The PDK used here is ASAP7 with modified .lib files: the timing, capacitance and power values were changed, while the .lef, .gds and wire RC files are unchanged. All results below are for the modified .lib, and differ from what the original PDK gives.

**config.mk**
```make
export PLATFORM = asap7
export DESIGN_NAME = jzjpcc_memory_stage_hs_flat
export DESIGN_NICKNAME = d
export VERILOG_FILES = /design/src/rtl/jzjpcc_memory_stage_hs_if.sv /design/src/rtl/jzjpcc_memory_stage_hs.sv /design/src/flat_wrapper.sv
export SDC_FILE = /design/constraint.sdc
export NUM_CORES = 1
export LEC_CHECK = 0
export ABC_AREA = 1
export BUFFER_PORTS_ARGS = -buffer_cell BUFx2_ASAP7_75t_R
export CORE_MARGIN = 1
export CORE_UTILIZATION = 30
export CORNER = TC
export DETAILED_ROUTE_END_ITERATION = 10
export PLACE_DENSITY_LB_ADDON = 0.2
export SLEW_MARGIN = 15
export SYNTH_ARGS = -nofsm -noshare
export SYNTH_HDL_FRONTEND = slang
export SYNTH_SLANG_ARGS = --single-unit
export TC_NLDM_LIB_FILES = /design/modified/asap7sc7p5t_AO_RVT_TT_nldm_211120.lib /design/modified/asap7sc7p5t_INVBUF_RVT_TT_nldm_220122.lib /design/modified/asap7sc7p5t_OA_RVT_TT_nldm_211120.lib /design/modified/asap7sc7p5t_SIMPLE_RVT_TT_nldm_211120.lib /design/modified/asap7sc7p5t_SEQ_RVT_TT_nldm_220123.lib
```
**constraint.sdc**
```tcl
# times in ps, capacitances in fF
create_clock -name clock -period 720 [get_ports clock]
set_input_delay 0 -clock clock [delete_from_list [all_inputs] [get_ports clock]]
set_output_delay 0 -clock clock [all_outputs]
set_load 0.5 [all_outputs]
```
**src/rtl/jzjpcc_memory_stage_hs_if.sv**
```systemverilog
// Data-bus handshake between the memory stage (master) and a variable-latency backend (slave).
// Request is valid/ready; the response is a single valid strobe with no back-pressure.
interface jzjpcc_memory_stage_hs_if #(
  parameter int XLEN = 32
) ();
  logic            req_valid;
  logic            req_ready;
  logic            req_write;
  logic [XLEN-3:0] req_addr;
  logic [XLEN-1:0] req_wdata;
  logic [3:0]      req_byteMask;
  logic            rsp_valid;
  logic [XLEN-1:0] rsp_rdata;

  modport master (
    output req_valid, req_write, req_addr, req_wdata, req_byteMask,
    input  req_ready, rsp_valid, rsp_rdata
  );

  modport slave (
    input  req_valid, req_write, req_addr, req_wdata, req_byteMask,
    output req_ready, rsp_valid, rsp_rdata
  );
endinterface

```
**src/rtl/jzjpcc_memory_stage_hs.sv**
```systemverilog
// Memory stage between execute and writeback: drives the handshaked data bus and aligns/extends data.
// Define JZJPCC_MEM_MISALIGN_TRAP_EN to trap misaligned H/W accesses instead of issuing them.
module jzjpcc_memory_stage_hs #(
  parameter int XLEN           = 32,
  parameter int TIMEOUT_CYCLES = 0
) (
  input  logic                      clock,
  input  logic                      reset,
  input  logic                      ex_valid,
  input  logic                      ex_memRead,
  input  logic                      ex_memWrite,
  input  logic [XLEN-1:0]           ex_addr,
  input  logic [XLEN-1:0]           ex_wdata,
  input  logic [2:0]                ex_funct3,
  input  logic [XLEN-1:0]           ex_aluResult,
  input  logic [4:0]                ex_rdAddr,
  input  logic                      ex_rdWriteEnable,
  output logic                      stall,
  jzjpcc_memory_stage_hs_if.master  bus,
  output logic                      wb_valid,
  output logic [4:0]                wb_rdAddr,
  output logic                      wb_rdWriteEnable,
  output logic [XLEN-1:0]           wb_rdData,
  output logic                      bus_error,
  output logic                      misalign
);

  if (XLEN != 32) begin : gXlenCheck
    $error("jzjpcc_memory_stage_hs supports XLEN=32 only");
  end

  typedef enum logic [1:0] {IDLE, REQ, WAIT_RSP} state_e;

  state_e          state_q, state_d;
  logic [XLEN-1:0] addr_q, addr_d;
  logic [XLEN-1:0] wdata_q, wdata_d;
  logic [2:0]      funct3_q, funct3_d;
  logic            write_q, write_d;
  logic [4:0]      rdAddr_q, rdAddr_d;
  logic            rdWe_q, rdWe_d;
  logic            wbValid_q, wbValid_d;
  logic [4:0]      wbRdAddr_q, wbRdAddr_d;
  logic            wbWe_q, wbWe_d;
  logic [XLEN-1:0] wbData_q, wbData_d;
  logic            busErr_q, busErr_d;
  logic            misalign_q, misalign_d;
  logic [31:0]     wdCnt_q, wdCnt_d;

  logic            isMem;
  logic            misalignHit;
  logic            timeoutHit;
  logic [1:0]      laneOff;
  logic [7:0]      loadByte;
  logic [15:0]     loadHalf;
  logic [XLEN-1:0] loadData;

  assign isMem = ex_memRead | ex_memWrite;

`ifdef JZJPCC_MEM_MISALIGN_TRAP_EN
  assign misalignHit = ((ex_funct3[1:0] == 2'b01) && ex_addr[0]) ||
                       ((ex_funct3[1:0] == 2'b10) && (ex_addr[1:0] != 2'b00));
`else
  assign misalignHit = 1'b0;
`endif

  assign timeoutHit = (TIMEOUT_CYCLES > 0) && (wdCnt_q == 32'(TIMEOUT_CYCLES - 1));

  // Lane selection ignores address bits finer than the access size.
  always_comb begin
    laneOff = 2'b00;
    case (funct3_q[1:0])
      2'b00:   laneOff = addr_q[1:0];
      2'b01:   laneOff = {addr_q[1], 1'b0};
      default: laneOff = 2'b00;
    endcase
  end

  always_comb begin
    loadByte = bus.rsp_rdata[{addr_q[1:0], 3'b000} +: 8];
    loadHalf = bus.rsp_rdata[{addr_q[1], 4'b0000} +: 16];
    case (funct3_q)
      3'b000:  loadData = {{(XLEN-8){loadByte[7]}}, loadByte};
      3'b100:  loadData = {{(XLEN-8){1'b0}}, loadByte};
      3'b001:  loadData = {{(XLEN-16){loadHalf[15]}}, loadHalf};
      3'b101:  loadData = {{(XLEN-16){1'b0}}, loadHalf};
      default: loadData = bus.rsp_rdata;
    endcase
  end

  always_ff @(posedge clock) begin
    if (reset) begin
      state_q    <= IDLE;
      wbValid_q  <= 1'b0;
      wbWe_q     <= 1'b0;
      busErr_q   <= 1'b0;
      misalign_q <= 1'b0;
      wdCnt_q    <= '0;
    end else begin
      state_q    <= state_d;
      addr_q     <= addr_d;
      wdata_q    <= wdata_d;
      funct3_q   <= funct3_d;
      write_q    <= write_d;
      rdAddr_q   <= rdAddr_d;
      rdWe_q     <= rdWe_d;
      wbValid_q  <= wbValid_d;
      wbRdAddr_q <= wbRdAddr_d;
      wbWe_q     <= wbWe_d;
      wbData_q   <= wbData_d;
      busErr_q   <= busErr_d;
      misalign_q <= misalign_d;
      wdCnt_q    <= wdCnt_d;
    end
  end

  always_comb begin
    state_d    = state_q;
    addr_d     = addr_q;
    wdata_d    = wdata_q;
    funct3_d   = funct3_q;
    write_d    = write_q;
    rdAddr_d   = rdAddr_q;
    rdWe_d     = rdWe_q;
    wbValid_d  = 1'b0;
    wbRdAddr_d = wbRdAddr_q;
    wbWe_d     = wbWe_q;
    wbData_d   = wbData_q;
    busErr_d   = 1'b0;
    misalign_d = 1'b0;
    wdCnt_d    = '0;
    case (state_q)
      IDLE: begin
        if (ex_valid) begin
          if (!isMem) begin
            wbValid_d  = 1'b1;
            wbData_d   = ex_aluResult;
            wbRdAddr_d = ex_rdAddr;
            wbWe_d     = ex_rdWriteEnable;
          end else if (misalignHit) begin
            wbValid_d  = 1'b1;
            wbRdAddr_d = ex_rdAddr;
            wbWe_d     = 1'b0;
            misalign_d = 1'b1;
          end else begin
            addr_d   = ex_addr;
            wdata_d  = ex_wdata;
            funct3_d = ex_funct3;
            write_d  = ex_memWrite & ~ex_memRead;
            rdAddr_d = ex_rdAddr;
            rdWe_d   = ex_rdWriteEnable;
            state_d  = REQ;
          end
        end
      end
      REQ: begin
        if (bus.req_ready) begin
          if (write_q) begin
            wbValid_d  = 1'b1;
            wbRdAddr_d = rdAddr_q;
            wbWe_d     = 1'b0;
            state_d    = IDLE;
          end else begin
            state_d = WAIT_RSP;
          end
        end
      end
      WAIT_RSP: begin
        // A response in the same cycle the watchdog expires takes priority.
        if (bus.rsp_valid) begin
          wbValid_d  = 1'b1;
          wbRdAddr_d = rdAddr_q;
          wbWe_d     = rdWe_q;
          wbData_d   = loadData;
          state_d    = IDLE;
        end else if (timeoutHit) begin
          wbValid_d  = 1'b1;
          wbRdAddr_d = rdAddr_q;
          wbWe_d     = 1'b0;
          busErr_d   = 1'b1;
          state_d    = IDLE;
        end else begin
          wdCnt_d = wdCnt_q + 32'd1;
        end
      end
      default: state_d = IDLE;
    endcase
  end

  always_comb begin
    stall            = (state_q != IDLE);
    bus.req_valid    = (state_q == REQ);
    bus.req_write    = write_q;
    bus.req_addr     = addr_q[XLEN-1:2];
    bus.req_wdata    = wdata_q << {laneOff, 3'b000};
    case (funct3_q[1:0])
      2'b00:   bus.req_byteMask = 4'b0001 << addr_q[1:0];
      2'b01:   bus.req_byteMask = 4'b0011 << {addr_q[1], 1'b0};
      default: bus.req_byteMask = 4'b1111;
    endcase
    wb_valid         = wbValid_q;
    wb_rdAddr        = wbRdAddr_q;
    wb_rdWriteEnable = wbWe_q;
    wb_rdData        = wbData_q;
    bus_error        = busErr_q;
    misalign         = misalign_q;
  end

endmodule

```
**src/flat_wrapper.sv**
```systemverilog
// flat-port wrapper written by rule: the top's interface ports become plain ports
module jzjpcc_memory_stage_hs_flat 
#(
  parameter int XLEN           = 32,
  parameter int TIMEOUT_CYCLES = 0
)
  (clock, reset, ex_valid, ex_memRead, ex_memWrite, ex_addr, ex_wdata, ex_funct3, ex_aluResult, ex_rdAddr, ex_rdWriteEnable, stall, wb_valid, wb_rdAddr, wb_rdWriteEnable, wb_rdData, bus_error, misalign, bus_req_valid, bus_req_write, bus_req_addr, bus_req_wdata, bus_req_byteMask, bus_req_ready, bus_rsp_valid, bus_rsp_rdata);
  jzjpcc_memory_stage_hs_if #(.XLEN(XLEN)) bus_i ();
  input  logic clock;
  input  logic reset;
  input  logic ex_valid;
  input  logic ex_memRead;
  input  logic ex_memWrite;
  input  logic [XLEN-1:0] ex_addr;
  input  logic [XLEN-1:0] ex_wdata;
  input  logic [2:0] ex_funct3;
  input  logic [XLEN-1:0] ex_aluResult;
  input  logic [4:0] ex_rdAddr;
  input  logic ex_rdWriteEnable;
  output logic stall;
  output logic wb_valid;
  output logic [4:0] wb_rdAddr;
  output logic wb_rdWriteEnable;
  output logic [XLEN-1:0] wb_rdData;
  output logic bus_error;
  output logic misalign;
  output wire logic [$bits(bus_i.req_valid)-1:0] bus_req_valid;
  output wire logic [$bits(bus_i.req_write)-1:0] bus_req_write;
  output wire logic [$bits(bus_i.req_addr)-1:0] bus_req_addr;
  output wire logic [$bits(bus_i.req_wdata)-1:0] bus_req_wdata;
  output wire logic [$bits(bus_i.req_byteMask)-1:0] bus_req_byteMask;
  input wire logic [$bits(bus_i.req_ready)-1:0] bus_req_ready;
  input wire logic [$bits(bus_i.rsp_valid)-1:0] bus_rsp_valid;
  input wire logic [$bits(bus_i.rsp_rdata)-1:0] bus_rsp_rdata;
  assign bus_req_valid = bus_i.req_valid;
  assign bus_req_write = bus_i.req_write;
  assign bus_req_addr = bus_i.req_addr;
  assign bus_req_wdata = bus_i.req_wdata;
  assign bus_req_byteMask = bus_i.req_byteMask;
  assign bus_i.req_ready = bus_req_ready;
  assign bus_i.rsp_valid = bus_rsp_valid;
  assign bus_i.rsp_rdata = bus_rsp_rdata;
  jzjpcc_memory_stage_hs #(.XLEN(XLEN), .TIMEOUT_CYCLES(TIMEOUT_CYCLES)) u_core (.clock(clock), .reset(reset), .ex_valid(ex_valid), .ex_memRead(ex_memRead), .ex_memWrite(ex_memWrite), .ex_addr(ex_addr), .ex_wdata(ex_wdata), .ex_funct3(ex_funct3), .ex_aluResult(ex_aluResult), .ex_rdAddr(ex_rdAddr), .ex_rdWriteEnable(ex_rdWriteEnable), .stall(stall), .bus(bus_i), .wb_valid(wb_valid), .wb_rdAddr(wb_rdAddr), .wb_rdWriteEnable(wb_rdWriteEnable), .wb_rdData(wb_rdData), .bus_error(bus_error), .misalign(misalign));
endmodule
```
**asap7_excerpts/config.mk**
```make
# Excerpt of asap7/config.mk
# The design's config.mk overrides what is set with ?=.
export DONT_USE_CELLS          = *x1p*_ASAP7* *xp*_ASAP7*
export DONT_USE_CELLS          += SDF* ICG*
export IO_PLACER_H             ?= M4
export IO_PLACER_V             ?= M5
export MIN_ROUTING_LAYER       ?= M2
export MIN_CLK_ROUTING_LAYER   ?= M4
export MAX_ROUTING_LAYER       ?= M7
```
**asap7_excerpts/tech.lef**
```lef
# Excerpt of asap7/lef/asap7_tech_1x_201209.lef
LAYER M1
  TYPE ROUTING ;
  DIRECTION VERTICAL ;
  PITCH 0.036 ;
  WIDTH 0.018 ;
END M1
LAYER M2
  TYPE ROUTING ;
  DIRECTION HORIZONTAL ;
  WIDTH 0.018 ;
  PITCH 0.045 0.036 ;
END M2
LAYER M3
  TYPE ROUTING ;
  DIRECTION VERTICAL ;
  PITCH 0.036 ;
  WIDTH 0.018 ;
END M3
LAYER M4
  TYPE ROUTING ;
  DIRECTION HORIZONTAL ;
  PITCH 0.048 ;
  WIDTH 0.024 ;
END M4
LAYER M5
  TYPE ROUTING ;
  DIRECTION VERTICAL ;
  PITCH 0.048 ;
  WIDTH 0.024 ;
END M5
LAYER M6
  TYPE ROUTING ;
  DIRECTION HORIZONTAL ;
  PITCH 0.064 ;
  WIDTH 0.032 ;
END M6
LAYER M7
  TYPE ROUTING ;
  DIRECTION VERTICAL ;
  PITCH 0.064 ;
  WIDTH 0.032 ;
  TYPE ROUTING ;
  DIRECTION VERTICAL ;
END M7
# Excerpt of asap7/lef/asap7sc7p5t_28_R_1x_220121a.lef
SITE asap7sc7p5t
  CLASS CORE ;
  SIZE 0.054 BY 0.270 ;
END asap7sc7p5t
```
**asap7_excerpts/setRC.tcl**
```tcl
# Excerpt of asap7/setRC.tcl
# Resistance in kohm and capacitance in fF, per um of wire. Final timing uses extracted values instead.
set_layer_rc -layer M2 -resistance 4.62311E-02 -capacitance 1.84542E-01
set_layer_rc -layer M3 -resistance 3.63251E-02 -capacitance 1.53955E-01
set_layer_rc -layer M4 -resistance 2.03083E-02 -capacitance 1.89434E-01
set_layer_rc -layer M5 -resistance 1.93005E-02 -capacitance 1.71593E-01
set_layer_rc -layer M6 -resistance 1.18619E-02 -capacitance 1.76146E-01
set_layer_rc -layer M7 -resistance 1.25311E-02 -capacitance 1.47030E-01
set_wire_rc -signal -resistance 3.23151E-02 -capacitance 1.73323E-01
set_wire_rc -clock -resistance 5.13971E-02 -capacitance 1.44549E-01
```
**asap7_excerpts/modified/cells.lib**
```liberty
/* Modified .lib (not the original ASAP7 values) */
/* Excerpt of the modified library that the flow read. It holds, for a selection of cell families,
   the type with the most instances after synthesis of the first run. Some cells of the worst setup
   path after layout of the first run are included. Some of that path's arcs have their delay table,
   with only the index points near the path's slews and loads. Where several tables fit an arc's
   edges, the slowest sets its delay; tables that set no delay on this path are left out. Further
   tables are examples, with their first few index points only. All files have the units and
   conditions of the first. Other cells, attributes and tables are omitted. */
/* /design/modified/asap7sc7p5t_AO_RVT_TT_nldm_211120.lib (modified) */
library (asap7sc7p5t_AO_RVT_TT_nldm_211120) {
  delay_model : table_lookup;
  capacitive_load_unit (1,ff);
  leakage_power_unit : "1pW";
  time_unit : "1ps";
  voltage_unit : "1V";
  input_threshold_pct_fall : 50;
  input_threshold_pct_rise : 50;
  nom_voltage : 0.7;
  output_threshold_pct_fall : 50;
  output_threshold_pct_rise : 50;
  slew_lower_threshold_pct_fall : 10;
  slew_lower_threshold_pct_rise : 10;
  slew_upper_threshold_pct_fall : 90;
  slew_upper_threshold_pct_rise : 90;
  lu_table_template (delay_template_7x7_x1) {
    variable_1 : input_net_transition;
    variable_2 : total_output_net_capacitance;
  }
  power_lut_template (power_template_7x7_x1) {
    variable_1 : input_transition_time;
    variable_2 : total_output_net_capacitance;
  }
  cell (AO21x1_ASAP7_75t_R) {
    area : 0.08748;
    pin (Y) {
      direction : output;
      function : "(A1 * A2) + (B)";
      timing () {
        related_pin : "B";
        timing_sense : positive_unate;
        timing_type : combinational;
        when : "(!A1 * A2)";
        cell_fall (delay_template_7x7_x1) {
          index_1 ("40, 80, 160, 320");
          index_2 ("0.72, 1.44");
          values ( \
            "30.0994, 33.3581", \
            "36.555, 39.9648", \
            "45.8752, 49.5289", \
            "59.6308, 63.7555" \
          );
        }
      }
    }
    pin (A1) {
      direction : input;
      capacitance : 0.383657;
    }
    pin (A2) {
      direction : input;
      capacitance : 0.393314;
    }
    pin (B) {
      direction : input;
      capacitance : 0.393809;
    }
  }
  cell (AOI21x1_ASAP7_75t_R) {
    area : 0.11664;
    leakage_power () {
      value : 57.1316;
    }
    pin (Y) {
      direction : output;
      function : "(!A1 * !B) + (!A2 * !B)";
      internal_power () {
        related_pin : "B";
        when : "(!A1 * !A2)";
        rise_power (power_template_7x7_x1) {
          index_1 ("5, 10, 20");
          index_2 ("0.36, 0.72, 1.44");
          values ( \
            "0.461656, 0.468839, 0.477604", \
            "0.4512, 0.460134, 0.468217", \
            "0.450723, 0.450612, 0.453417" \
          );
        }
      }
    }
    pin (A1) {
      direction : input;
      capacitance : 0.767639;
    }
    pin (A2) {
      direction : input;
      capacitance : 0.664669;
    }
    pin (B) {
      direction : input;
      capacitance : 0.782715;
    }
  }
}
/* /design/modified/asap7sc7p5t_INVBUF_RVT_TT_nldm_220122.lib (modified) */
library (asap7sc7p5t_INVBUF_RVT_TT_nldm_211120) {
  lu_table_template (delay_template_7x7_x1) {
    variable_1 : input_net_transition;
    variable_2 : total_output_net_capacitance;
  }
  cell (BUFx2_ASAP7_75t_R) {
    area : 0.0729;
    leakage_power () {
      value : 81.8556;
    }
    pin (Y) {
      direction : output;
      function : "A";
      timing () {
        related_pin : "A";
        timing_sense : positive_unate;
        timing_type : combinational;
        cell_rise (delay_template_7x7_x1) {
          index_1 ("20, 40, 80");
          index_2 ("1.44, 2.88");
          values ( \
            "29.5362, 33.935", \
            "36.7467, 41.2832", \
            "46.5174, 51.189" \
          );
        }
      }
    }
    pin (A) {
      direction : input;
      capacitance : 0.45948;
    }
  }
  cell (INVx1_ASAP7_75t_R) {
    area : 0.04374;
    leakage_power () {
      value : 23.533;
    }
    pin (Y) {
      direction : output;
      function : "!A";
    }
    pin (A) {
      direction : input;
      capacitance : 0.446348;
    }
  }
  cell (INVx2_ASAP7_75t_R) {
    area : 0.05832;
    pin (Y) {
      direction : output;
      function : "!A";
      timing () {
        related_pin : "A";
        timing_sense : negative_unate;
        timing_type : combinational;
        cell_fall (delay_template_7x7_x1) {
          index_1 ("80, 160, 320");
          index_2 ("11.52, 23.04, 46.08");
          values ( \
            "43.4961, 63.1495, 97.6091", \
            "58.3921, 85.2903, 124.883", \
            "78.6272, 115.438, 169.712" \
          );
        }
      }
    }
    pin (A) {
      direction : input;
      capacitance : 0.858823;
    }
  }
}
/* /design/modified/asap7sc7p5t_OA_RVT_TT_nldm_211120.lib (modified) */
library (asap7sc7p5t_OA_RVT_TT_nldm_211120) {
  lu_table_template (delay_template_7x7_x1) {
    variable_1 : input_net_transition;
    variable_2 : total_output_net_capacitance;
  }
  cell (OAI21x1_ASAP7_75t_R) {
    area : 0.11664;
    leakage_power () {
      value : 99.4604;
    }
    pin (Y) {
      direction : output;
      function : "(!A1 * !A2) + (!B)";
      timing () {
        related_pin : "B";
        timing_sense : negative_unate;
        timing_type : combinational;
        when : "(!A1 * A2)";
        cell_rise (delay_template_7x7_x1) {
          index_1 ("10, 20");
          index_2 ("0.72, 1.44");
          values ( \
            "11.2517, 13.6535", \
            "14.8894, 18.1692" \
          );
        }
      }
    }
    pin (A1) {
      direction : input;
      capacitance : 1.03453;
    }
    pin (A2) {
      direction : input;
      capacitance : 0.885822;
    }
    pin (B) {
      direction : input;
      capacitance : 1.16314;
    }
  }
}
/* /design/modified/asap7sc7p5t_SIMPLE_RVT_TT_nldm_211120.lib (modified) */
library (asap7sc7p5t_SIMPLE_RVT_TT_nldm_211120) {
  lu_table_template (delay_template_7x7_x1) {
    variable_1 : input_net_transition;
    variable_2 : total_output_net_capacitance;
  }
  power_lut_template (power_template_7x7_x1) {
    variable_1 : input_transition_time;
    variable_2 : total_output_net_capacitance;
  }
  cell (AND2x2_ASAP7_75t_R) {
    area : 0.08748;
    leakage_power () {
      value : 88.3737;
    }
    pin (Y) {
      direction : output;
      function : "(A * B)";
      timing () {
        related_pin : "A";
        timing_sense : positive_unate;
        timing_type : combinational;
        cell_rise (delay_template_7x7_x1) {
          index_1 ("5, 10, 20");
          index_2 ("1.44, 2.88, 5.76");
          values ( \
            "22.1724, 26.261, 33.3645", \
            "23.5545, 27.6308, 34.7616", \
            "26.1887, 30.2579, 37.3706" \
          );
        }
      }
    }
    pin (A) {
      direction : input;
      capacitance : 0.454326;
    }
    pin (B) {
      direction : input;
      capacitance : 0.494743;
    }
  }
  cell (NAND2x1_ASAP7_75t_R) {
    area : 0.08748;
    leakage_power () {
      value : 77.5502;
    }
    pin (Y) {
      direction : output;
      function : "(!A) + (!B)";
      timing () {
        related_pin : "B";
        timing_sense : negative_unate;
        timing_type : combinational;
        cell_rise (delay_template_7x7_x1) {
          index_1 ("40, 80, 160");
          index_2 ("5.76, 11.52, 23.04");
          values ( \
            "39.3072, 60.7257, 103.656", \
            "52.5296, 74.6256, 117.152", \
            "72.4922, 101.754, 145.97" \
          );
        }
      }
      internal_power () {
        related_pin : "B";
        rise_power (power_template_7x7_x1) {
          index_1 ("5, 10, 20");
          index_2 ("0.72, 1.44, 2.88");
          values ( \
            "0.267575, 0.278219, 0.28684", \
            "0.257048, 0.265388, 0.275034", \
            "0.246635, 0.25298, 0.262592" \
          );
        }
      }
    }
    pin (A) {
      direction : input;
      capacitance : 0.910968;
    }
    pin (B) {
      direction : input;
      capacitance : 0.911105;
    }
  }
  cell (NOR2x1_ASAP7_75t_R) {
    area : 0.08748;
    leakage_power () {
      value : 39.3901;
    }
    pin (Y) {
      direction : output;
      function : "(!A * !B)";
      timing () {
        related_pin : "A";
        timing_sense : negative_unate;
        timing_type : combinational;
        cell_rise (delay_template_7x7_x1) {
          index_1 ("5, 10, 20");
          index_2 ("0.72, 1.44");
          values ( \
            "13.1046, 17.066", \
            "15.2276, 19.2204", \
            "18.5984, 23.0413" \
          );
        }
      }
    }
    pin (A) {
      direction : input;
      capacitance : 0.881197;
    }
    pin (B) {
      direction : input;
      capacitance : 0.895118;
    }
  }
  cell (OR3x1_ASAP7_75t_R) {
    area : 0.08748;
    leakage_power () {
      value : 56.3083;
    }
    pin (Y) {
      direction : output;
      function : "(A) + (B) + (C)";
      timing () {
        related_pin : "A";
        timing_sense : positive_unate;
        timing_type : combinational;
        cell_rise (delay_template_7x7_x1) {
          index_1 ("5, 10");
          index_2 ("0.72, 1.44");
          values ( \
            "12.2403, 15.0558", \
            "13.782, 16.5921" \
          );
        }
      }
    }
    pin (A) {
      direction : input;
      capacitance : 0.479122;
    }
    pin (B) {
      direction : input;
      capacitance : 0.44798;
    }
    pin (C) {
      direction : input;
      capacitance : 0.448212;
    }
  }
  cell (TIELOx1_ASAP7_75t_R) {
    area : 0.04374;
    leakage_power () {
      value : 0.844351;
    }
    pin (L) {
      direction : output;
      function : "0";
    }
  }
}
/* /design/modified/asap7sc7p5t_SEQ_RVT_TT_nldm_220123.lib (modified) */
library (asap7sc7p5t_SEQ_RVT_TT_nldm_220123) {
  lu_table_template (delay_template_7x7) {
    variable_1 : input_net_transition;
    variable_2 : total_output_net_capacitance;
  }
  power_lut_template (passive_power_template_7x1) {
    variable_1 : input_transition_time;
  }
  cell (DFFHQNx1_ASAP7_75t_R) {
    area : 0.2916;
    leakage_power () {
      value : 174.6;
    }
    pin (QN) {
      direction : output;
      function : "IQN";
      timing () {
        related_pin : "CLK";
        timing_sense : non_unate;
        timing_type : rising_edge;
        cell_rise (delay_template_7x7) {
          index_1 ("10, 20");
          index_2 ("5.76, 11.52, 23.04");
          values ( \
            "63.5236, 83.6131, 122.414", \
            "66.2945, 86.3838, 125.188" \
          );
        }
      }
    }
    pin (CLK) {
      direction : input;
      capacitance : 0.318073;
      internal_power () {
        when : "(!D * !QN)";
        fall_power (passive_power_template_7x1) {
          index_1 ("5, 10, 20");
          values ( \
            "1.10751, 1.10088, 1.0895" \
          );
        }
      }
    }
    pin (D) {
      direction : input;
      capacitance : 0.374411;
    }
    ff (IQN,IQNN) {
      clocked_on : "CLK";
      next_state : "!D";
    }
  }
}
```
(results with the modified .lib)
== After elaboration in Yosys (flattened, before gate mapping) ==
Cells that the tools add are included.
Cells by class
  bitwise logic cells: 4
  multiply operators: 0
  reduce and logical (&&, ||, !) cells: 11
  add/subtract/negate cells: 0
  eq/ne operators: 12
  mux-type cells: 31
  shift-type cells: 5
  divide/modulo/power cells: 0
  order comparisons: 0
Operators by type and width (number)
  32-bit case mux with 4 select lines: 1
  32-bit 2-to-1 mux: 3
  32-bit case mux with 2 select lines: 1
  32-bit by 6-bit variable part select with 16-bit output: 1
  32-bit by 6-bit variable part select with 8-bit output: 1
  32-bit by 5-bit left shift with 32-bit output: 1
  5-bit 2-to-1 mux: 5
  5-bit case mux with 3 select lines: 1
  1-bit 2-to-1 mux: 10
  2-bit 2-to-1 mux: 5
  4-bit case mux with 2 select lines: 1
  4-bit AND reduction: 2
  7-bit AND reduction: 1
  3-bit equality test (second input constant): 2
  2-bit by 1-bit inequality test with 1-bit output (second input constant): 3
  2-bit inequality test (second input constant): 3
  1-bit case mux with 3 select lines: 2
  2-bit case mux with 3 select lines: 1
  6-bit AND reduction: 1
  5-bit AND reduction: 1
  2-bit by 1-bit equality test with 1-bit output (second input constant): 2
  2-bit logical NOT: 2
  2-bit case mux with 2 select lines: 1
  2-bit nonzero test: 2
  other kinds (9): 10
Storage, ports and cells
  memories: 0
  ROM bits: 0
  register bits: 115
  logic and storage cells: 74
  latch bits: 0
  memory bits (writable): 0
  bits of input ports: 144

== Depth between registers and ports, before layout ==
Gate-level depths: netlist of the first run.
  depth after elaboration: 4
  gate-level depth with buffers: 10
  gate-level depth less buffers: 9

== Worst setup path before layout of the first run ==
OpenSTA, ideal clock, no wires.
  kind: register to register
  from: register u_core.state_q[1]
  to: register u_core.wbData_q[13], in the netlist u_core.wb_rdData[13]
  stages on the path, launching flop included: 10
  path buffers: 1
  required time: 702.9 ps
  data arrival time: 218.8 ps
  setup slack: 484.1 ps
  cell sequence: DFFHQNx1 -> INVx2 -> NAND3x1 -> NAND2x2 -> INVx2 -> NAND3x2 -> INVx4 -> BUFx12f -> NAND3x1 -> NAND2x1
Between the ends
  cells in the longest elaborated chain, start to end: 3
  elaborated cells on any way between the ends: 8
  classes of those cells: eq/ne (4); mux (1); reduce/logical (3)
RTL lines
  from (decl): line jzjpcc_memory_stage_hs.sv:34  | state_e state_q, state_d;
  from (signal assigned): line jzjpcc_memory_stage_hs.sv:99  | state_q <= state_d;
  2-bit equality test or 2-bit logical NOT (tied branches)
  2-bit inequality test (no source line) or 2-bit nonzero test (tied branches)
  5-bit AND reduction (no source line)
  to (signal assigned): line jzjpcc_memory_stage_hs.sv:109  | wbData_q <= wbData_d;
  to (decl): line jzjpcc_memory_stage_hs.sv:44  | logic [XLEN-1:0] wbData_q, wbData_d;
Several ways; a longest one is shown, not always the timed one.
A chain may end at the register's enable or synchronous reset.

== Worst setup path after layout of the first run ==
  from: register u_core.addr_q[1]
  to: output port bus_req_wdata[31]
Between the ends
  cells in the longest elaborated chain, start to end: 2
RTL lines
  from (decl): line jzjpcc_memory_stage_hs.sv:35  | logic [XLEN-1:0] addr_q, addr_d;
  from (signal assigned): line jzjpcc_memory_stage_hs.sv:100  | addr_q <= addr_d;
  2-bit case mux with 2 select lines: line jzjpcc_memory_stage_hs.sv:71  | case (funct3_q[1:0])
  32-bit by 5-bit left shift with 32-bit output: line jzjpcc_memory_stage_hs.sv:194  | bus.req_wdata = wdata_q << {laneOff, 3'b000};
  to (decl): line flat_wrapper.sv:30  | output wire logic [$bits(bus_i.req_wdata)-1:0] bus_req_wdata;
No other way between the ends.

== The excerpt's cells in the synthesized netlist of the first run ==
Cells by type
  INVx1: number 196, area 8.573 um^2
  AOI21x1: number 156, area 18.196 um^2
  NAND2x1: number 152, area 13.297 um^2
  DFFHQNx1: number 115, area 33.534 um^2
  OR3x1: number 84, area 7.348 um^2
  NOR2x1: number 73, area 6.386 um^2
  BUFx2: number 59, area 4.301 um^2
  AO21x1: number 26, area 2.274 um^2
  INVx2: number 17, area 0.991 um^2
  OAI21x1: number 8, area 0.933 um^2
  AND2x2: number 4, area 0.350 um^2
  TIELOx1: number 1, area 0.044 um^2
  other types (19): number 110, area 15.513 um^2
  total: number 1001, area 111.741 um^2

== Worst setup path after layout of the first run, arc by arc ==
Extracted parasitics: loads include the wires, and delays are computed at the effective capacitance, not at the whole load.
Launch
  kind: register to output
  launch clock arrival: 109.8 ps
Arc by arc
  DFFHQNx1: pins CLK to QN, transitions rise to rise, wire delay to the input 0.0 ps, input slew 18.9 ps, output load 20.15 fF, arc delay 114.2 ps, output arrival 224.0 ps
  INVx2: pins A to Y, transitions rise to fall, wire delay to the input 1.4 ps, input slew 163.1 ps, output load 18.99 fF, arc delay 74.8 ps, output arrival 300.2 ps
  NAND2x1: pins B to Y, transitions fall to rise, wire delay to the input 2.8 ps, input slew 101.1 ps, output load 17.46 fF, arc delay 100.3 ps, output arrival 403.2 ps
  INVx2: pins A to Y, transitions rise to fall, wire delay to the input 3.2 ps, input slew 166.1 ps, output load 22.80 fF, arc delay 76.9 ps, output arrival 483.4 ps
  AO21x1: pins B to Y, transitions fall to fall, wire delay to the input 14.7 ps, input slew 123.3 ps, output load 1.35 fF, arc delay 44.6 ps, output arrival 542.7 ps
  OAI21x1: pins B to Y, transitions fall to rise, wire delay to the input 0.2 ps, input slew 17.1 ps, output load 0.56 fF, arc delay 13.2 ps, output arrival 556.0 ps
  BUFx2: pins A to Y, transitions rise to rise, wire delay to the input 0.0 ps, input slew 48.9 ps, output load 0.81 fF, arc delay 36.9 ps, output arrival 592.9 ps
End of the path
  data arrival time: 593.0 ps
  required time: 720.0 ps
  setup slack: 127.0 ps

(results with the modified .lib)
==> impl_metrics.py, run 1 <==
metrics = {
    "outcome": {
        "status": "completed",
    },
    "setup_path": {
        "endpoint_kind": "output port",
        "cp_max_fo": 26,
        "setup.worst_path.start": "u_core.addr_q[1]$_DFFE_PP_",
        "rrSetupSlack_ps": 270,
        "r2r_cells": 11,
        "endpoint": "bus_req_wdata[31]",
        "start_kind": "flip-flop",
        "reg2reg_to": "u_core.wb_rdData[22]$_DFFE_PP_",
        "timing.rr.start": "u_core.addr_q[1]$_DFFE_PP_",
        "required_ps": 720,
        "arrival_ps": 593,
        "crit_type": "flip-flop to output port",
    },
    "global_routing": {
        "grt_pass1_vias": 9387,
        "grt_max_degree": 75,
        "overflow": 0,
        "grt_pass1_wl_um": 4760,
        "track_usage_pct": 8.30,
    },
    "place": {
        "place.detailed.hpwl_um": 2180,
        "place_area_um2": 126,
        "io_buffers": 251,
        "place.gp.congestion": 0.551,
    },
    "clocking": {
        "cts-buffers-inserted": 17,
        "tritoncts": "built",
        "post-cts-setup-buffers": 0,
        "cts_sinks": 115,
        "clk_pin_slew_worst_paths_ps": 19,
        "cts_max_level": 4,
        "root_buffer": "BUFx4",
        "clock_path_buffers": 2,
        "clock_latency_ps": 110,
    },
    "floorplanning": {
        "core_um2": 369,
        "die_y_um": 21.3,
        "dieArea_um2": 454,
        "die_w_um": 21.3,
        "pin_count": 254,
        "rows": 71,
        "initial_utilization_pct": 30.3,
    },
    "timing": {
        "grt_setup_unrepaired": "false",
        "hold_viol": 0,
        "min_period_ps": 593,
        "worstMarginPinSlew_ps": 230,
        "slew_viol_final": 0,
        "fin_setup_tns_ps": 0,
        "post-route-period-util_pct": 82.4,
        "setup_viol": 0,
        "slew_headroom_pct": 28.2,
        "fin_skew_ps": 6.18,
        "fmax_ghz": 1.69,
    },
    "power_and_ir_drop": {
        "ir_drop_v": 0.00314,
        "leakagePower_uw": 0.0952,
        "power_density_nw_per_um2": 7080,
    },
    "route": {
        "drtAntennaViolNets": 0,
        "routedWlPerCell_um": 1.72,
        "drt_iter0_drc": 114,
        "viasPerCell": 5.68,
        "drcViolationCount": 0,
        "num_vias": 10661,
        "drt-total-wl_um": 3230,
        "drtPass1Iterations": 3,
    },
    "finish": {
        "layout.nets": 1866,
        "final_common_cell": "BUFx2",
        "area_growth_pct": 53.4,
        "finalInstanceArea_um2": 171,
        "mostFrequentLayoutCells": "788 x BUFx2, 196 x INVx1, 156 x AOI21x1",
        "drive_above_1_share_pct": 49.8,
        "diodes": 0,
    },
    "synth": {
        "synth_ff_type": "DFFHQNx1",
        "syn_inst": 1001,
        "yosys_warnings": 1,
        "ys_ff_latch": 115,
        "synth_area_um2": 112,
        "async_flop_share_pct": 0,
        "syn_avg_cell_area_um2": 0.112,
        "ys_seq_area_share_pct": 30.0,
        "synth_cell_types": 31,
    },
    "job": {
        "max-cap-violations": 0,
    },
    "worst_hold_path": {
        "min_path_type": "primary input to flip-flop",
        "hold_start": "ex_rdAddr[0]",
    },
}
==> worst max-delay path, stage by stage, from the launching register on <==
cell	delay, ps
DFFHQNx1	114
INVx2	75
NAND2x1	100
INVx2	77
AO21x1	45
OAI21x1	13
BUFx2	37
==> report_power, final <==
group	internal [µW]	total [µW]	switching, µW
Combinational	258	398	140
Sequential	512	545	32.9
Clock	193	270	76.6
Total	964	1210	249
==> layout make-up <==
cell class	instances	area, µm²
clock buffers	22	4.59
flip-flops and latches	115	33.5
well taps	142	4.14
repair buffers	792	57.8
inverters	216	9.81
clock inverters	10	1.43
multi-input cells	578	60.1
tie cells	2	0.0875
fillers	2091	197
==> how the worst min path moves through the flow <==
| stage | to | slack [ps] | cells after the start |
|---|---|---|---|
| floorplan | u_core.state_q[0]$_SDFFE_PP0P_ | 18 | 2 |
| global placement | u_core.wb_rdWriteEnable$_SDFFE_PP0P_ | 36 | 2 |
| detailed placement | u_core.wb_rdWriteEnable$_SDFFE_PP0P_ | 37 | 2 |
| CTS | u_core.wdata_q[26]$_DFFE_PP_ | -73 | 4 |
| global route | u_core.wb_rdAddr[1]$_DFFE_PP_ | 2 | 7 |
| finish | u_core.wb_rdAddr[0]$_DFFE_PP_ | 9 | 7 |
==> Yosys cell counts, types with 8 or more instances <==
cell type / n / area [µm²]
AO21x1: 26 / 2.27
AOI21x1: 156 / 18.2
BUFx2: 59 / 4.30
BUFx3: 11 / 0.962
BUFx6f: 15 / 2.19
DFFHQNx1: 115 / 33.5
INVx1: 196 / 8.57
INVx2: 17 / 0.991
NAND2x1: 152 / 13.3
NAND3x1: 41 / 6.58
NOR2x1: 73 / 6.39
OAI21x1: 8 / 0.933
OR3x1: 84 / 7.35
==> registers in the layout, indices dropped and copies added (netlist names) <==
register / count
u_core.funct3_q: 3
u_core.state_q: 2
u_core.bus.req_write: 1
u_core.wdata_q: 32
u_core.wb_valid: 1
u_core.wb_rdData: 32
u_core.wb_rdAddr: 5
u_core.addr_q: 32
u_core.rdAddr_q: 5
u_core.rdWe_q: 1
u_core.wb_rdWriteEnable: 1
==> what timing repair did <==
item,CTS,global route
endpoints found under the hold margin,115,53
gates resized for setup,0,0
hold buffers,270,267
==> cells by family (layout without fill, tap and decap cells) <==
family,Yosys count,count (layout),synth area share [%]
other cells,1,2,0.0391
flops,115,115,30.0
buf+inv,307,1040,16.2
simple gates,371,371,32.3
compound gates,207,207,21.4
==> stage by stage <==
stage	utilization [%]	hold slack (ps)	power, µW	setup slack, ps	cells
2_1_floorplan	-	18.0	787	484	1002
3_3_place_gp	34.3	36.5	873	247	1308
3_5_place_dp	34.3	36.6	873	247	1308
4_1_cts	41.2	-73.0	1160	125	1610
5_1_grt	46.5	1.54	1250	94.8	1877
6_report	46.5	8.81	1210	127	1877
==> metal layers <==
metal	up-vias	GRT usage, %	wire [µm]	part of all wire, %
M5	0	2.51	113	3.5
M4	139	3.96	314	9.7
M6	0	0	0	0
M3	528	16.3	1560	48
M1	4502	-	-	-
M2	5492	17.9	1240	38
M7	-	0	0	0
Note: power is estimated with default switching activity, not from simulation.
==> run 2, diff against run 1 <==
==> constraint.sdc (replaced) <==
# times in ps, capacitances in fF
create_clock -name clock -period 621 [get_ports clock]
set_input_delay 0 -clock clock [delete_from_list [all_inputs] [get_ports clock]]
set_output_delay 0 -clock clock [all_outputs]
set_load 0.5 [all_outputs]
(results with the modified .lib)
==> run 2 against run 1 <==
Net effect: first-iteration DRC count increased by 5.3%; global-route usage up 0.056 points; clock power rose by 7%; die area stayed put; critical path depth is 1 higher; sequential power increased by 15%; critical path type unchanged; highest routed layer unchanged.
==> impl_metrics.py, run 2 (synthesis results as in run 1) <==
metrics = {
    "route": {
        "drt-m2-wl_um": 1250,
        "num_vias": 10578,
        "routedWlPerCell_um": 1.73,
        "drcViolationCount": 0,
        "drt-total-wl_um": 3230,
        "route.m4.wl_um": 310,
        "drtAntennaViolNets": 0,
        "viasPerCell": 5.66,
        "drt_iter0_drc": 120,
        "dr_wl_m3_um": 1560,
        "drtPass1Iterations": 3,
    },
    "clocking": {
        "root_buffer": "BUFx4",
        "cts_sinks": 115,
        "cts-buffers-inserted": 17,
        "clock_path_buffers": 2,
        "clock_latency_ps": 112,
        "clk_pin_slew_worst_paths_ps": 19,
        "cts_max_level": 4,
        "tritoncts": "built",
        "post-cts-setup-buffers": 0,
    },
    "setup_path": {
        "start_kind": "flip-flop",
        "cp_max_fo": 23,
        "arrival_ps": 490,
        "crit_type": "flip-flop to output port",
        "endpoint_kind": "output port",
        "setup.worst_path.start": "u_core.addr_q[0]$_DFFE_PP_",
        "timing.rr.start": "u_core.addr_q[0]$_DFFE_PP_",
        "required_ps": 621,
    },
    "place": {
        "place.detailed.hpwl_um": 2170,
        "detailedPlace.worstSlack_ps": 251,
        "place.gp.congestion": 0.556,
        "io_buffers": 251,
    },
    "floorplanning": {
        "die_y_um": 21.3,
        "pin_count": 254,
        "initial_utilization_pct": 30.3,
        "dieArea_um2": 454,
        "die_w_um": 21.3,
        "rows": 71,
        "core_um2": 369,
    },
    "finish": {
        "diodes": 0,
        "final_core_util_pct": 46.3,
        "mostFrequentLayoutCells": "779 x BUFx2, 196 x INVx1, 156 x AOI21x1",
        "nFillCells": 2087,
        "final_common_cell": "BUFx2",
        "drive_above_1_share_pct": 49.5,
        "layout.nets": 1857,
        "area_growth_pct": 52.7,
    },
    "global_routing": {
        "track_usage_pct": 8.36,
        "grt_pass1_wl_um": 4780,
        "grt_max_degree": 75,
        "overflow": 0,
        "grt_pass1_vias": 9522,
    },
    "timing": {
        "setup_viol": 0,
        "setup_ws_ps": 131,
        "worstMarginPinSlew_ps": 228,
        "fmax_ghz": 2.04,
        "post-route-period-util_pct": 79.0,
        "hold_ws_ps": 0.685,
        "fin_skew_ps": 6.97,
        "slew_viol_final": 0,
        "hold_viol": 0,
        "slew_headroom_pct": 28.9,
        "min_period_ps": 490,
        "fin_setup_tns_ps": 0,
        "grt_setup_unrepaired": "false",
    },
    "worst_hold_path": {
        "min_path_type": "primary input to flip-flop",
        "hold_start": "ex_memRead",
    },
    "power_and_ir_drop": {
        "power_uw": 1380,
        "power_density_nw_per_um2": 8080,
        "leakagePower_uw": 0.0946,
        "ir_drop_v": 0.00282,
    },
    "outcome": {
        "status": "completed",
    },
    "job": {
        "max-cap-violations": 0,
    },
}
[run 2: cell count changes in the layout (fill, tap and decap cells not counted), sizes merged]
| cell | delta |
|---|---|
| BUF | -11 |
| CKINVDC | +1 |
| INV | +1 |
[run 2: cell type report]
class / count / area [µm²] / share of cell area [%]
clock inverter: 12 / 1.81 / 1.06
clock buffer: 20 / 3.98 / 2.33
tie: 2 / 0.0875 / 0.0513
multi-input combinational: 578 / 60.1 / 35.2
inverter: 216 / 9.81 / 5.75
sequential: 115 / 33.5 / 19.7
timing repair buffer: 783 / 57.2 / 33.5
tap: 142 / 4.14 / 2.43
[run 2: metal layers]
metal / vias up / global-route usage (%) / share of wire [%]
M3: 528 / 16.5 / 48
M1: 4484 / - / -
M5: 0 / 2.32 / 3.2
M7: - / 0 / 0
M4: 124 / 3.85 / 9.6
M2: 5442 / 18.2 / 39
M6: 0 / 0 / 0
[run 2: path summary, 6_finish.rpt]
| path | end | slack (ps) | cells after the start |
|---|---|---|---|
| setup / recovery | bus_req_wdata[28] | 131 | 7 |
| hold / removal | u_core.wb_valid$_SDFF_PP0_ | 0.7 | 6 |
| setup reg to reg | u_core.wb_rdData[0]$_DFFE_PP_ | 212 | 10 |
| hold reg to reg | u_core.addr_q[25]$_DFFE_PP_ | 43 | 1 |
[run 2: critical path, cell delays in order, from the launching register on]
cell and delay, ps:
DFFHQNx1 81, INVx1 53, NAND2x2 58, INVx2 59
NAND2x1 28, OAI21x1 29, OAI21x1 27, BUFx2 37
[run 2: what timing repair did]
item / 4_1_cts / 5_1_grt
gates resized for setup: 0 / 0
hold endpoints to repair: 115 / 50
hold buffers: 272 / 256
[run 2: where the power goes]
part / leakage, µW / switching, µW / internal, µW
logic: 0.0705 / 166 / 296
registers: 0.0199 / 35.0 / 594
clock network: 0.00424 / 90.3 / 198
total: 0.0946 / 292 / 1090
[run 2: stage by stage]
step                      cells  cell area (µm²)
after floorplan            1002              112
after global placement     1308              126
after detailed placement   1308              126
after CTS                  1612              152
after global routing       1868              171
final                      1868              171
